**config.mk**
```make
export PLATFORM = ihp-sg13g2
export DESIGN_NAME = iob_dma_mem_arbiter_flat
export DESIGN_NICKNAME = d
export VERILOG_FILES = /design/src/rtl/iob_dma_mem_arbiter_if.sv /design/src/rtl/iob_dma_mem_arbiter.sv /design/src/flat_wrapper.sv
export SDC_FILE = /design/constraint.sdc
export NUM_CORES = 1
export LEC_CHECK = 0
export BUFFER_PORTS_ARGS = -buffer_cell sg13g2_buf_4
export CAP_MARGIN = 20
export CORE_ASPECT_RATIO = 2
export CORE_MARGIN = 22
export CORE_UTILIZATION = 35
export DETAILED_ROUTE_END_ITERATION = 10
export PLACE_DENSITY = 0.83
export SLEW_MARGIN = 20
export SYNTH_ARGS = -nofsm -noshare
export SYNTH_HDL_FRONTEND = slang
export SYNTH_SLANG_ARGS = --single-unit
```
**constraint.sdc**
```tcl
create_clock -name clk -period 1.05 [get_ports clk]
set_input_delay 0.1575 -clock clk [delete_from_list [all_inputs] [get_ports clk]]
set_output_delay 0.1575 -clock clk [all_outputs]
set_load 0.02 [all_outputs]
```
**src/rtl/iob_dma_mem_arbiter_if.sv**
```systemverilog
// Shared-memory bus bundle: N_M native masters on one side, one simple-RAM
// slave on the other, plus arbiter status (grant/busy).
interface iob_dma_mem_arbiter_if #(
   parameter int N_M    = 4,
   parameter int ADDR_W = 24,
   parameter int DATA_W = 32
);
   logic [N_M-1:0]            m_valid;
   logic [N_M*ADDR_W-1:0]     m_addr;
   logic [N_M*DATA_W-1:0]     m_wdata;
   logic [N_M*DATA_W/8-1:0]   m_wstrb;
   logic [N_M*DATA_W-1:0]     m_rdata;
   logic [N_M-1:0]            m_ready;
   logic                      s_valid;
   logic [ADDR_W-1:0]         s_addr;
   logic [DATA_W-1:0]         s_wdata;
   logic [DATA_W/8-1:0]       s_wstrb;
   logic [DATA_W-1:0]         s_rdata;
   logic                      s_ready;
   logic [N_M-1:0]            grant;
   logic                      busy;

   // Arbiter side
   modport slave (
      input  m_valid, m_addr, m_wdata, m_wstrb, s_rdata, s_ready,
      output m_rdata, m_ready, s_valid, s_addr, s_wdata, s_wstrb, grant, busy
   );

   // Environment side: masters plus the memory
   modport master (
      output m_valid, m_addr, m_wdata, m_wstrb, s_rdata, s_ready,
      input  m_rdata, m_ready, s_valid, s_addr, s_wdata, s_wstrb, grant, busy
   );
endinterface

```
**src/rtl/iob_dma_mem_arbiter.sv**
```systemverilog
// Round-robin arbiter sharing one native memory port among N_M masters, one
// transaction in flight; RELEASE swallows the trailing registered-ready pulse.
module iob_dma_mem_arbiter #(
   parameter int N_M    = 4,
   parameter int ADDR_W = 24,
   parameter int DATA_W = 32
) (
   input logic                  clk,
   input logic                  rst,
   iob_dma_mem_arbiter_if.slave bus
);
   localparam int IDX_W = (N_M > 1) ? $clog2(N_M) : 1;
   localparam int STB_W = DATA_W / 8;

   typedef enum logic [1:0] {IDLE, GRANT, RELEASE} state_t;

   state_t           state_q;
   logic [IDX_W-1:0] ptr_q, gnt_idx_q, ptr_d, sel_idx;
   logic [IDX_W:0]   cand;
   logic             sel_found;
   logic [N_M-1:0]   grant_q;
   logic             busy_q;
   logic             in_grant;

   // First requester scanning ptr, ptr+1, ... with explicit wrap at N_M
   always_comb begin
      sel_found = 1'b0;
      sel_idx   = '0;
      cand      = '0;
      for (int i = 0; i < N_M; i++) begin
         cand = {1'b0, ptr_q} + (IDX_W+1)'(i);
         if (cand >= (IDX_W+1)'(N_M)) cand = cand - (IDX_W+1)'(N_M);
         if (!sel_found && bus.m_valid[cand[IDX_W-1:0]]) begin
            sel_found = 1'b1;
            sel_idx   = cand[IDX_W-1:0];
         end
      end
   end

   assign ptr_d    = (gnt_idx_q == IDX_W'(N_M-1)) ? '0 : gnt_idx_q + 1'b1;
   assign in_grant = (state_q == GRANT);

   always_ff @(posedge clk or negedge rst) begin
      if (!rst) begin
         state_q   <= IDLE;
         ptr_q     <= '0;
         gnt_idx_q <= '0;
         grant_q   <= '0;
         busy_q    <= 1'b0;
      end else begin
         case (state_q)
            IDLE: if (sel_found) begin
               gnt_idx_q <= sel_idx;
               grant_q   <= N_M'(1) << sel_idx;
               busy_q    <= 1'b1;
               state_q   <= GRANT;
            end
            // Completion takes priority over a same-cycle abort
            GRANT: if (bus.s_ready) begin
               ptr_q   <= ptr_d;
               state_q <= RELEASE;
            end else if (!bus.m_valid[gnt_idx_q]) begin
               state_q <= RELEASE;
            end
            RELEASE: begin
               grant_q <= '0;
               busy_q  <= 1'b0;
               state_q <= IDLE;
            end
            default: begin
               grant_q <= '0;
               busy_q  <= 1'b0;
               state_q <= IDLE;
            end
         endcase
      end
   end

   // Datapath muxing is combinational so an async reset clears it at once
   always_comb begin
      bus.s_valid = 1'b0;
      bus.s_addr  = '0;
      bus.s_wdata = '0;
      bus.s_wstrb = '0;
      bus.m_ready = '0;
      bus.m_rdata = '0;
      if (in_grant) begin
         bus.s_valid = bus.m_valid[gnt_idx_q];
         bus.s_addr  = bus.m_addr[gnt_idx_q*ADDR_W +: ADDR_W];
         bus.s_wdata = bus.m_wdata[gnt_idx_q*DATA_W +: DATA_W];
         bus.s_wstrb = bus.m_wstrb[gnt_idx_q*STB_W +: STB_W];
         bus.m_ready[gnt_idx_q] = bus.s_ready;
         bus.m_rdata[gnt_idx_q*DATA_W +: DATA_W] = bus.s_rdata;
      end
   end

   assign bus.grant = grant_q;
   assign bus.busy  = busy_q;
endmodule
```
**src/flat_wrapper.sv**
```systemverilog
// flat-port wrapper written by rule: the top's interface ports become plain ports
module iob_dma_mem_arbiter_flat 
#(
   parameter int N_M    = 4,
   parameter int ADDR_W = 24,
   parameter int DATA_W = 32
)
  (clk, rst, bus_m_valid, bus_m_addr, bus_m_wdata, bus_m_wstrb, bus_s_rdata, bus_s_ready, bus_m_rdata, bus_m_ready, bus_s_valid, bus_s_addr, bus_s_wdata, bus_s_wstrb, bus_grant, bus_busy);
  iob_dma_mem_arbiter_if #(.N_M(N_M), .ADDR_W(ADDR_W), .DATA_W(DATA_W)) bus_i ();
  input logic clk;
  input logic rst;
  input wire logic [$bits(bus_i.m_valid)-1:0] bus_m_valid;
  input wire logic [$bits(bus_i.m_addr)-1:0] bus_m_addr;
  input wire logic [$bits(bus_i.m_wdata)-1:0] bus_m_wdata;
  input wire logic [$bits(bus_i.m_wstrb)-1:0] bus_m_wstrb;
  input wire logic [$bits(bus_i.s_rdata)-1:0] bus_s_rdata;
  input wire logic [$bits(bus_i.s_ready)-1:0] bus_s_ready;
  output wire logic [$bits(bus_i.m_rdata)-1:0] bus_m_rdata;
  output wire logic [$bits(bus_i.m_ready)-1:0] bus_m_ready;
  output wire logic [$bits(bus_i.s_valid)-1:0] bus_s_valid;
  output wire logic [$bits(bus_i.s_addr)-1:0] bus_s_addr;
  output wire logic [$bits(bus_i.s_wdata)-1:0] bus_s_wdata;
  output wire logic [$bits(bus_i.s_wstrb)-1:0] bus_s_wstrb;
  output wire logic [$bits(bus_i.grant)-1:0] bus_grant;
  output wire logic [$bits(bus_i.busy)-1:0] bus_busy;
  assign bus_i.m_valid = bus_m_valid;
  assign bus_i.m_addr = bus_m_addr;
  assign bus_i.m_wdata = bus_m_wdata;
  assign bus_i.m_wstrb = bus_m_wstrb;
  assign bus_i.s_rdata = bus_s_rdata;
  assign bus_i.s_ready = bus_s_ready;
  assign bus_m_rdata = bus_i.m_rdata;
  assign bus_m_ready = bus_i.m_ready;
  assign bus_s_valid = bus_i.s_valid;
  assign bus_s_addr = bus_i.s_addr;
  assign bus_s_wdata = bus_i.s_wdata;
  assign bus_s_wstrb = bus_i.s_wstrb;
  assign bus_grant = bus_i.grant;
  assign bus_busy = bus_i.busy;
  iob_dma_mem_arbiter #(.N_M(N_M), .ADDR_W(ADDR_W), .DATA_W(DATA_W)) u_core (.clk(clk), .rst(rst), .bus(bus_i));
endmodule
```
==> impl.org, run 1 <==
** Run status
- Run status :: did not finish
- Exit stage :: 5_1_grt
- Run-stopping error :: [ERROR DPL-0038] Utilization greater than 100%, impossible to legalize

** Timing
- After global-route timing repair, the worst endpoint was bus_m_rdata[119].
- Kind of endpoint with the least setup slack :: primary output

** Clock network
- Counting every sink on the clock net gives 11.
- CTS built an H-tree with a depth of 1.
- Clock Tree Buf Depth :: 2
- Counting the buffers created by CTS gives 3.
- Clock tree synthesis selected as its root buffer the cell sg13g2_buf_8.
- Hold buffer count at cts :: 0

** Placement
- At the end of routability-driven placement, the weighted congestion stood at 0.777.
- Count of buffers from port buffering :: 476
- Half-perimeter wire length after placement :: 36200 um

** Synth
- Synth warnings :: 1
- Sequential-to-total area share from yosys stat :: 0.0951
- Summing every instance area after synthesis gives 5660 um^2.
- Synthesis handed over a netlist of 388 instances.
- For this run, the leading register cell type out of synthesis is sg13g2_dfrbpq_1.
- A synthesized cell averages 14.6 um^2.
- Seq cells post-synth :: 11
- Count of unique library cells instantiated by Yosys :: 24
- Post-Syn Nets :: 667

** Floorplanning
- Die span in y :: 224 um
- For this configuration, the core starts out at a cell density of 0.355.
- The floorplan has 47 rows.
- The floorplan step set the die width to 134 um.
- For this design the top-level I/O count stands at 477.

** Global routing
- Pin count of the biggest net entering global routing :: 9
## what timing repair did
action,CTS
gates cloned,0
resized for setup,262
endpoints found under the hold margin,0
setup buffers,11
setup endpoints to repair,196
pin swaps,35
## stage by stage
stage / setup WS, ns / hold slack, ns / setup TNS [ns] / cell area (um^2) / instances
CTS: -0.143 / 0.230 / -20.66 / 15000 / 920
detailed placement: -0.400 / 0.291 / -12.71 / 13200 / 906
global placement: -0.108 / 0.287 / -6.40 / 13200 / 905
floorplan: 0.107 / 0.255 / 0 / 5660 / 388
## logic make-up after synthesis
logic type | Yosys count | synth area share
simple gates | 253 | 0.361
mux | 62 | 0.414
buf+inv | 48 | 0.105
compound gates | 14 | 0.0250
flops | 11 | 0.0951
## synth_stat cells (6+ instances only)
library cell     instances  share of area
sg13g2_buf_8            10          0.042
sg13g2_buf_4             6          0.015
sg13g2_dfrbpq_1         11          0.095
sg13g2_buf_2            26          0.042
sg13g2_nor2_1          132           0.17
sg13g2_o21ai_1           7          0.011
sg13g2_mux4_1           61           0.41
sg13g2_nand2_1          34          0.044
sg13g2_and2_1           61          0.098
sg13g2_nand3b_1          7          0.016
==> run 2, diff against run 1 <==
--- a/config.mk
+++ b/config.mk
@@ -7,11 +7,10 @@
 export LEC_CHECK = 0
 export BUFFER_PORTS_ARGS = -buffer_cell sg13g2_buf_4
 export CAP_MARGIN = 20
-export CORE_ASPECT_RATIO = 2
 export CORE_MARGIN = 22
-export CORE_UTILIZATION = 35
+export CORE_UTILIZATION = 20
 export DETAILED_ROUTE_END_ITERATION = 10
-export PLACE_DENSITY = 0.83
+export PLACE_DENSITY_LB_ADDON = 0.15
 export SLEW_MARGIN = 20
 export SYNTH_ARGS = -nofsm -noshare
 export SYNTH_HDL_FRONTEND = slang
==> run 2 against run 1 <==
The flow now finishes, with violations (setup timing). Synthesized cell count stayed put. Synthesized area stayed put.
==> impl.org, run 2 <==
** Global routing
- Aggregate global routing overflow :: 0
- The first global-routing pass estimated 53200 um of wire.
- The number of antenna violations at the first check in global routing was 0.
- Across every metal layer, demand over resource in global routing totals 0.110.
- The number of global-route vias before repair was 5575.
- Entering global routing, the biggest net connects 9 pins.

** Placement
- The congestion estimate from routability-driven global placement came to 0.666.
- Total placed cells including tap cells :: 895
- Count of buffers from port buffering :: 476
- Setup slack after placement :: -0.0605 ns
- The placed instances occupy a cell area of 13100 um^2.
- Detailed placement finished with a half-perimeter wire length of 33600 um.

** Setup path
- Kind of start point of the critical path :: flop
- Critical path's most frequent cell :: sg13g2_buf_8
- Data arrival time of the critical path :: 1.00 ns
- In this run the worst setup path begins at u_core.gnt_idx_q[0]$_DFFE_PN0P_.
- By startpoint and endpoint, the worst setup path is classified as reg2out.
- Worst flop-to-flop path startpoint :: u_core.state_q[0]$_DFFE_PN0P_
- Combined buffer and inverter count along the critical path :: 4
- Largest delay share family, worst path :: buffers and inverters
- Along the worst path, the maximum fanout reaches 7.
- Type of destination of the critical path :: output pin
- Slowest-stage cell, CP :: sg13g2_dfrbpq_2
- Traced cell by cell, the critical path runs through buf_8 -> buf_1 -> buf_8 -> mux4_1 -> and2_1 -> buf_4.
- Critical Path Max Stage Delay :: 0.22 ns
- Worst path required time :: 0.89 ns

** Synth
- In this run, distinct cell masters in the synthesized netlist total 24.
- Of all cell types, the one taking the most synthesized area is sg13g2_mux4_1.
- Parity-gate share of the synthesized area counting xor and xnor cells :: 0
- Synthesis produced a netlist with a net count of 667.
- For this run, the number of Yosys warnings is 1.
- Post-synth design cell area :: 5660 um^2
- By count the netlist is led by sg13g2_nor2_1 (132), sg13g2_and2_1 (61), sg13g2_mux4_1 (61), sg13g2_nand2_1 (34), sg13g2_buf_2 (26).
- Post-synthesis simple-gate area fraction :: 0.361
- Leading cell types by total area after synthesis :: sg13g2_mux4_1 (41%), sg13g2_nor2_1 (17%), sg13g2_and2_1 (9.8%), sg13g2_dfrbpq_1 (9.5%), sg13g2_nand2_1 (4.4%)
- The most common cell in the synthesized netlist is sg13g2_nor2_1.
- Dominant combinational cell family by area after synthesis :: multiplexers
- Seq cells post-synth :: 11
- Dividing the synthesized area by the synthesized cell count gives 14.6 um^2.
- Number of cells produced by synthesis :: 388
- Post-synth top area share :: 0.410
- Most instantiated flip-flop cell in the synthesis netlist :: sg13g2_dfrbpq_1
- Of the synthesized area, sequential elements account for 0.0951.
- The compound-gate portion of the synthesized area came to 0.0250.
- Mux share of post-synthesis cell area :: 0.414

** Clock network
- No sink is reached through more buffers than the 2 on the longest clock path.
- Sink count of the clock tree :: 11
- After clock tree synthesis, the clock-pin slew on the worst setup and hold paths is 0.03 ns.
- Buffers inserted during clock tree synthesis total 3.
- After clock tree synthesis, the flow added hold-fix buffers numbering 0.
- Cell at the root of the clock tree :: sg13g2_buf_8
- CTS built an H-tree with a depth of 1.
- For the worst-skew pair, the clock arrives at the later sink with an insertion delay of 0.12 ns.
- CTS tree :: built

** Run status
- Violated checks :: setup timing
- Run status :: finished with violations

** Timing
- Worst Slack Setup Final :: -0.111 ns
- Final worst path period need :: 1.16 ns
- For the final database, setup skew stands at 0.000862 ns.
- The number of max-fanout violations in the final report came to 0.
- Max-slew violation count :: 0
- Slew HR :: 0.910
- Hold Violations, Final :: 0
- Unrepaired setup endpoints after global routing :: true
- Final hold analysis gives a worst-case slack of 0.217 ns.
- Final worst path period share :: 1.11
- Setup violations remaining at the end of the flow were counted as 195.
- Static timing analysis puts the maximum clock frequency at 862 MHz.
- Worst Tran Pin Value :: 0.225 ns

** Detailed routing
- For this run, design rule violations remaining after detail routing come to 0.
- Using the TritonRoute via totals, the vias-per-cell ratio works out to 5.49.
- Detailed routing placed a total of 670 um of wire on Metal4.
- The first detailed-routing pass ran for 4 iterations.
- In this run the remaining antenna-violating nets after routing total 0.
- The first routing iteration left 253 violations.
- Routed len/inst :: 42.6 um
- Detailed-route wire length :: 39500 um
- In the final routing, the length of wire on Metal2 measures 21400 um.
- Via count of the routed design :: 5097
- Total length of routed Metal3 wires :: 17500 um

** Layout
- Proportion of layout cells with a drive suffix above 1 :: 0.800
- Area Growth Syn to Fin :: 195%
- Once layout is complete, the utilization of the core stands at 0.597.
- Leading cell type in the layout, fill and taps excluded :: sg13g2_buf_4
- The repair_antennas step left the layout with diodes totalling 0.
- In the layout the commonest cells are sg13g2_buf_4 (334), sg13g2_buf_8 (197), sg13g2_nor2_2 (132).
- After routing the design area is 16700 um^2.
- Once layout is complete, the cells apart from fillers number 929.
- Max reg flops :: 4
- The final layout contains 1209 nets.

** Worst hold path
- The min-delay analysis places its worst path in the category in2async.

** Floorplanning
- For this configuration, the core starts out at a cell density of 0.203.
- Die span in y :: 212 um
- 477 I/O pins were placed.
- Standard-cell row count :: 44
- The die covers 45100 um^2.
- Horizontal extent of the die :: 212 um
- The core region is 27900 um^2.
- Well-tap cell count :: 0

** Job
- # Max-Cap Violations :: 0

** Power and ir drop
- Worst VDD drop :: 0.0113 V
- Total leakage power :: 985 nW
- Pwr dens :: 1020 nW/um^2
-- run 2: per-layer routing --
| metal | GRT usage | share of wire | vias up |
|---|---|---|---|
| Metal1 | - | - | 2495 |
| Metal2 | 0.273 | 0.54 | 2518 |
| Metal3 | 0.176 | 0.44 | 84 |
| Metal4 | 0.00237 | 0.017 | 0 |
| Metal5 | 0 | 0 | - |
-- run 2: repair_timing --
| item | 4_1_cts | 5_1_grt |
|---|---|---|
| setup buffers | 25 | 10 |
| pin swaps | 83 | 59 |
| gates resized for setup | 383 | 63 |
| setup endpoints to repair | 193 | 198 |
-- run 2: per-stage QoR --
step	total power, W	setup TNS [ns]
finish	0.0171	-11.42
global route	0.0177	-21.85
CTS	0.0160	-13.42
detailed placement	0.0120	-1.95
global placement	0.0120	-0.607
floorplan	0.00718	0
-- run 2: path summary, 6_finish.rpt --
check                                                        to  slack [ns]  depth (start not counted)
worst max-delay path                            bus_s_wdata[28]       -0.11                          6
worst min-delay path            u_core.bus.grant[0]$_DFFE_PN0P_        0.22                          1
worst max register to register      u_core.ptr_q[1]$_DFFE_PN0P_       -0.06                          8
worst min register to register      u_core.bus.busy$_DFFE_PN0P_        0.29                          2
max in group asynchronous       u_core.gnt_idx_q[1]$_DFFE_PN0P_        0.55                          2
min in group clk                  u_core.state_q[1]$_DFFE_PN0P_        0.22                          3
-- run 2: power breakdown --
group,total (W),internal (W),switching (W)
combinational,0.0158,0.00973,0.00606
clock,0.000316,0.000213,0.000102
sequential,0.000947,0.000844,0.000102
total,0.0171,0.0108,0.00626
-- run 2: area by class of cell --
type / count / area, um^2
inverter: 3 / 18.1
multi-input combinational: 329 / 5150
sequential: 11 / 543
timing repair buffer: 582 / 10900
fill: 1365 / 11300
clock buffer: 3 / 70.8
clock inverter: 1 / 5.44
-- run 2: cell families (layout without fill, tap and decap cells) --
| logic type | count (synthesis) | in the layout |
|---|---|---|
| DFF | 11 | 11 |
| buffers and inverters | 48 | 589 |
| and+or+nand+nor | 253 | 253 |
| AOI/OAI and AO/OA | 14 | 14 |
| muxes | 62 | 62 |
-- run 2: worst reg2reg max path: stages (launching register included) --
cell	delay, ns
sg13g2_dfrbpq_1	0.17
sg13g2_nor2b_2	0.12
sg13g2_buf_8	0.13
sg13g2_buf_16	0.09
sg13g2_buf_16	0.06
sg13g2_nand2_2	0.11
sg13g2_buf_2	0.12
sg13g2_buf_8	0.08
sg13g2_a21o_1	0.11
No activity file was read; power rests on OpenSTA's default activity.
==> run 3, diff against run 2 <==
--- a/config.mk
+++ b/config.mk
@@ -9,6 +9,7 @@
 export CAP_MARGIN = 20
 export CORE_MARGIN = 22
 export CORE_UTILIZATION = 20
+export CTS_BUF_LIST = sg13g2_buf_2
 export DETAILED_ROUTE_END_ITERATION = 10
 export PLACE_DENSITY_LB_ADDON = 0.15
 export SLEW_MARGIN = 20
==> run 3 against run 2 <==
The flow still finishes with violations (setup timing). Global-route usage down 0.71 points. Sequential power down 1%. First-iteration DRC count down 4.0%. Register-to-register slack better by 0.02 ns. Sequential share of layout area up 0.26 points. Largest cell class unchanged. Largest power group unchanged.
==> impl.org, run 3 (synthesis gave the netlist of run 2 again) <==
** Setup path
- Data arrival time of the critical path :: 1.09 ns
- The signal on the critical path passes through buf_4 -> or2_2 -> buf_8 -> nor2_1 -> buf_4.
- The cell that appears most often on the critical path is sg13g2_buf_4.
- Register-to-Register Path Depth :: 8
- Kind of start point of the critical path :: flop
- In this run the critical register-to-register path is captured at u_core.ptr_q[1]$_DFFE_PN0P_.
- The slowest stage of the critical path is the sg13g2_or2_2 cell.
- Type of destination of the critical path :: output pin
- Worst path required time :: 0.89 ns
- CP Max Fanout :: 8
- The setup check on the worst reg-to-reg path leaves a slack of -0.04 ns.
- Critical path class :: reg2out
- Critical Path Max Stage Delay :: 0.23 ns
- Worst flop-to-flop path startpoint :: u_core.state_q[0]$_DFFE_PN0P_

** Layout
- Antenna cell count :: 0
- Top library cells by usage in the layout, fill and taps aside :: sg13g2_buf_4 (405), sg13g2_buf_8 (129), sg13g2_nor2_2 (107)
- Utilization after layout :: 0.553
- Leading cell type in the layout, fill and taps excluded :: sg13g2_buf_4
- In the final layout, flip-flops and latches occupy 543 um^2.
- Post-route cell area :: 15500 um^2
- At the end of the flow, the number of nets in the layout was 1196.
- Proportion of layout cells with a drive suffix above 1 :: 0.779
- Combined area of the multi-input logic cells :: 5060 um^2
- The register with the most flip-flops in the layout has 4 of them.
- Area Growth Syn to Fin :: 173%
- Fillers :: 1496
- The count of cells in the finished layout, fillers not included, comes to 916.

** Floorplanning
- The floorplan step defined a core boundary enclosing 27900 um^2.
- Well-tap cell count :: 0
- The floorplan step defined a die boundary enclosing 45100 um^2.
- Standard-cell row count :: 44
- Die span in y :: 212 um
- Horizontal extent of the die :: 212 um
- Initial standard-cell utilization of the core :: 0.203
- Pin placement for this block handled 477 I/O pins.

** Worst hold path
- Worst min-delay path class :: in2async

** Global routing
- First-pass GRT wire length :: 49800 um
- Summed over all layers, the global routing overflow is 0.
- Initial antenna violation count :: 0
- The number of global-route vias before repair was 5313.
- Global router's overall resource usage :: 0.103
- Pin count of the biggest net entering global routing :: 9

** Timing
- Derived from the worst setup path, the maximum achievable clock frequency is 804 MHz.
- The clock arrives with 0.00255 ns of skew.
- Setup repair after global routing could not meet its margin everywhere.
- Max-fanout violation count :: 0
- The number of max-slew violations in the final report is 0.
- Final worst path period share :: 1.18
- At the pin with the least slew margin, the transition time is 0.221 ns.
- In this run the tightest slew margin relative to its limit is 0.912.
- Hold Violations, Final :: 0
- Setup-failing EPs final :: 195
- Final worst path period need :: 1.24 ns
- After layout, the worst setup slack is -0.194 ns.

** Power and ir drop
- Pwr dens :: 987 nW/um^2
- Total leakage power :: 1010 nW
- Worst VDD drop :: 0.0125 V

** Placement
- The congestion estimate from routability-driven global placement came to 0.666.
- Timing analysis after detailed placement gives a worst setup slack of -0.0605 ns.
- Area after DPL :: 13100 um^2
- Half-perimeter wire length after placement :: 33600 um
- In this run, placement finished with an instance count of 895.
- The count of buffers added on input and output ports is 476.

** Clock network
- Sink count of the clock tree :: 11
- No sink is reached through more buffers than the 2 on the longest clock path.
- H-tree levels :: 1
- The number of clock buffers added by TritonCTS is 3.
- CTS tree :: built
- CTS placed an instance of sg13g2_buf_2 at the clock tree root.
- The later pin in the worst-skew pair is clocked with a latency of 0.17 ns.
- After clock tree synthesis, the clock-pin slew on the worst setup and hold paths is 0.06 ns.

** Detailed routing
- The count of nets left with antenna violations once routing finished came out at 0.
- Mean number of vias per cell :: 5.38
- Detailed-route wire length :: 38300 um
- First-pass detailed-route iteration total :: 4
- DRC errors left :: 0
- Via count of the routed design :: 4931
- Routed len/inst :: 41.8 um
- DRT iter0 DRCs :: 243

** Job
- The tool flagged a number of max-cap violations equal to 0.

** Run status
- The final reports fail on setup timing.
- The run finished, with violations left.
-- run 3: changes by cell type in the layout (fill, tap and decap cells not counted), moves of 4 or more --
cell           before  now
sg13g2_buf_8      197  129
sg13g2_buf_4      334  405
sg13g2_buf_16      28   16
sg13g2_buf_1       19   11
sg13g2_buf_2        7   11
sg13g2_nor2_2     132  107
sg13g2_nor2_1       0   25
-- run 3: worst max-delay path, delay by kind of cell, from the launching register on --
| family | cells | cell delay, ns |
|---|---|---|
| simple gates | 2 | 0.33 |
| buf+inv | 3 | 0.37 |
| flops | 1 | 0.22 |
-- run 3: power breakdown --
group	internal, W	switching, W
Clock	0.0000600	0.0000876
Combinational	0.00849	0.00568
Sequential	0.000838	0.0000958
-- run 3: layer usage --
metal | share of wire | GRT usage | wire length [um] | vias to the layer above
Metal5 | 0 | 0 | 0 | -
Metal4 | 0.016 | 0.00188 | 599 | 0
Metal3 | 0.45 | 0.171 | 17200 | 60
Metal2 | 0.54 | 0.248 | 20500 | 2399
Metal1 | - | - | - | 2472
-- run 3: timing repair --
item | CTS | global route
hold buffers | 0 | 0
endpoints found under the setup margin | 193 | 198
setup buffers | 15 | 8
pin swaps | 16 | 45
gates resized for setup | 170 | 166
hold endpoints to repair | 0 | 0
-- run 3: stage by stage --
stage,total power (W),hold slack [ns],TNS (ns)
4_1_cts,0.0139,0.172,-24.13
3_3_place_gp,0.0120,0.285,-0.607
6_report,0.0152,0.171,-21.20
5_1_grt,0.0159,0.165,-32.52
3_5_place_dp,0.0120,0.292,-1.95
2_1_floorplan,0.00718,0.255,0
-- run 3: area by class of cell --
| cell class | count | share of cell area |
|---|---|---|
| inverter | 3 | 0.00117 |
| timing repair buffer | 569 | 0.634 |
| clock inverter | 1 | 0.000352 |
| multi-input combinational | 329 | 0.328 |
| sequential | 11 | 0.0351 |
| clock buffer | 3 | 0.00176 |
-- run 3: how the worst max path moves through the flow --
stage                               startpoint              to  slack (ns)
2_1_floorplan  u_core.gnt_idx_q[0]$_DFFE_PN0P_  bus_s_addr[19]        0.11
3_3_place_gp   u_core.gnt_idx_q[0]$_DFFE_PN0P_  bus_s_wstrb[3]       -0.03
3_5_place_dp   u_core.gnt_idx_q[0]$_DFFE_PN0P_   bus_s_addr[3]       -0.06
4_1_cts          u_core.state_q[0]$_DFFE_PN0P_  bus_m_ready[0]       -0.17
5_1_grt        u_core.gnt_idx_q[0]$_DFFE_PN0P_  bus_m_rdata[3]       -0.25
6_report       u_core.gnt_idx_q[0]$_DFFE_PN0P_  bus_m_rdata[3]       -0.19
==> run 4, diff against run 3 <==
--- a/config.mk
+++ b/config.mk
@@ -8,7 +8,7 @@
 export BUFFER_PORTS_ARGS = -buffer_cell sg13g2_buf_4
 export CAP_MARGIN = 20
 export CORE_MARGIN = 22
-export CORE_UTILIZATION = 20
+export CORE_UTILIZATION = 36
 export CTS_BUF_LIST = sg13g2_buf_2
 export DETAILED_ROUTE_END_ITERATION = 10
 export PLACE_DENSITY_LB_ADDON = 0.15
==> run 4 against run 3 <==
The flow now stops in 5_1_grt. Synthesized cell count did not move. Synthesized area did not move.
==> impl.org, run 4 <==
** Run status
- The flow did not finish.
- Exit stage :: 5_1_grt
- Run-stopping error :: [ERROR DPL-0038] Utilization greater than 100%, impossible to legalize

** Placement
- Count of buffers from port buffering :: 476
- Final weighted congestion of routability-driven global placement :: 0.707
- In this run the cell area measured after placement is 13000 um^2.
- Half-perimeter wire length after placement :: 34000 um

** Synth
- Post-synth top area share :: 0.410
- By area the synthesized netlist is led by sg13g2_mux4_1 (41%), sg13g2_nor2_1 (17%), sg13g2_and2_1 (9.8%), sg13g2_dfrbpq_1 (9.5%), sg13g2_nand2_1 (4.4%).
- The most used flip-flop cell after synthesis is sg13g2_dfrbpq_1.
- Number of cells produced by synthesis :: 388
- The netlist uses 24 different library cells.
- Most frequent cells after synthesis :: sg13g2_nor2_1 (132), sg13g2_and2_1 (61), sg13g2_mux4_1 (61), sg13g2_nand2_1 (34), sg13g2_buf_2 (26)
- The synthesized design contains 11 register bits.
- Post-Syn Nets :: 667
- In this run the cell area of the synthesized design comes to 5660 um^2.
- Dominant cell by count in the synthesized netlist :: sg13g2_nor2_1
- Avg Synthesized Cell Area :: 14.6 um^2
- Sequential-to-total area share from yosys stat :: 0.0951
- For this run, the number of Yosys warnings is 1.
- The synthesized design spends more area on one cell type than any other, namely sg13g2_mux4_1.

** Clock network
- The cell sitting at the root of the clock tree is a sg13g2_buf_2.
- For this design, the CTS-stage hold fixing added 0 buffers.
- Clock Tree Buf Depth :: 2
- Sink count of the clock tree :: 11
- Number of buffers created by CTS :: 3
- H-tree levels :: 1

** Floorplanning
- Die span in y :: 169 um
- The initial utilization of the core area, before any placement, comes to 0.362.
- I/O Pins :: 477
- Horizontal extent of the die :: 169 um
- Standard-cell row count :: 33

** Timing
- After the last repair the worst path ends at a primary output.
- In the global-route stage, repair_timing last flagged the worst endpoint as bus_m_rdata[104].

** Global routing
- Pin count of the biggest net entering global routing :: 9
run 4: cell counts after synthesis:
No cell type changed its count.
run 4: what timing repair did:
action | in CTS
endpoints found under the setup margin | 193
hold endpoints to repair | 0
setup buffers | 20
resized for setup | 307
pin swaps | 45
run 4: cells by family after synthesis:
group,after synthesis,share of synthesized area
AND/OR/NAND/NOR,253,0.361
flip-flops,11,0.0951
AO/OA/AOI/OAI,14,0.0250
buffers and inverters,48,0.105
multiplexers,62,0.414
run 4: per-stage QoR:
step           setup TNS [ns]  cells  setup WS (ns)  hold WS, ns
2_1_floorplan               0    388          0.107        0.255
3_3_place_gp           -0.250    893        -0.0497        0.289
3_5_place_dp            -2.15    893        -0.0565        0.293
4_1_cts                -21.35    917         -0.142        0.181
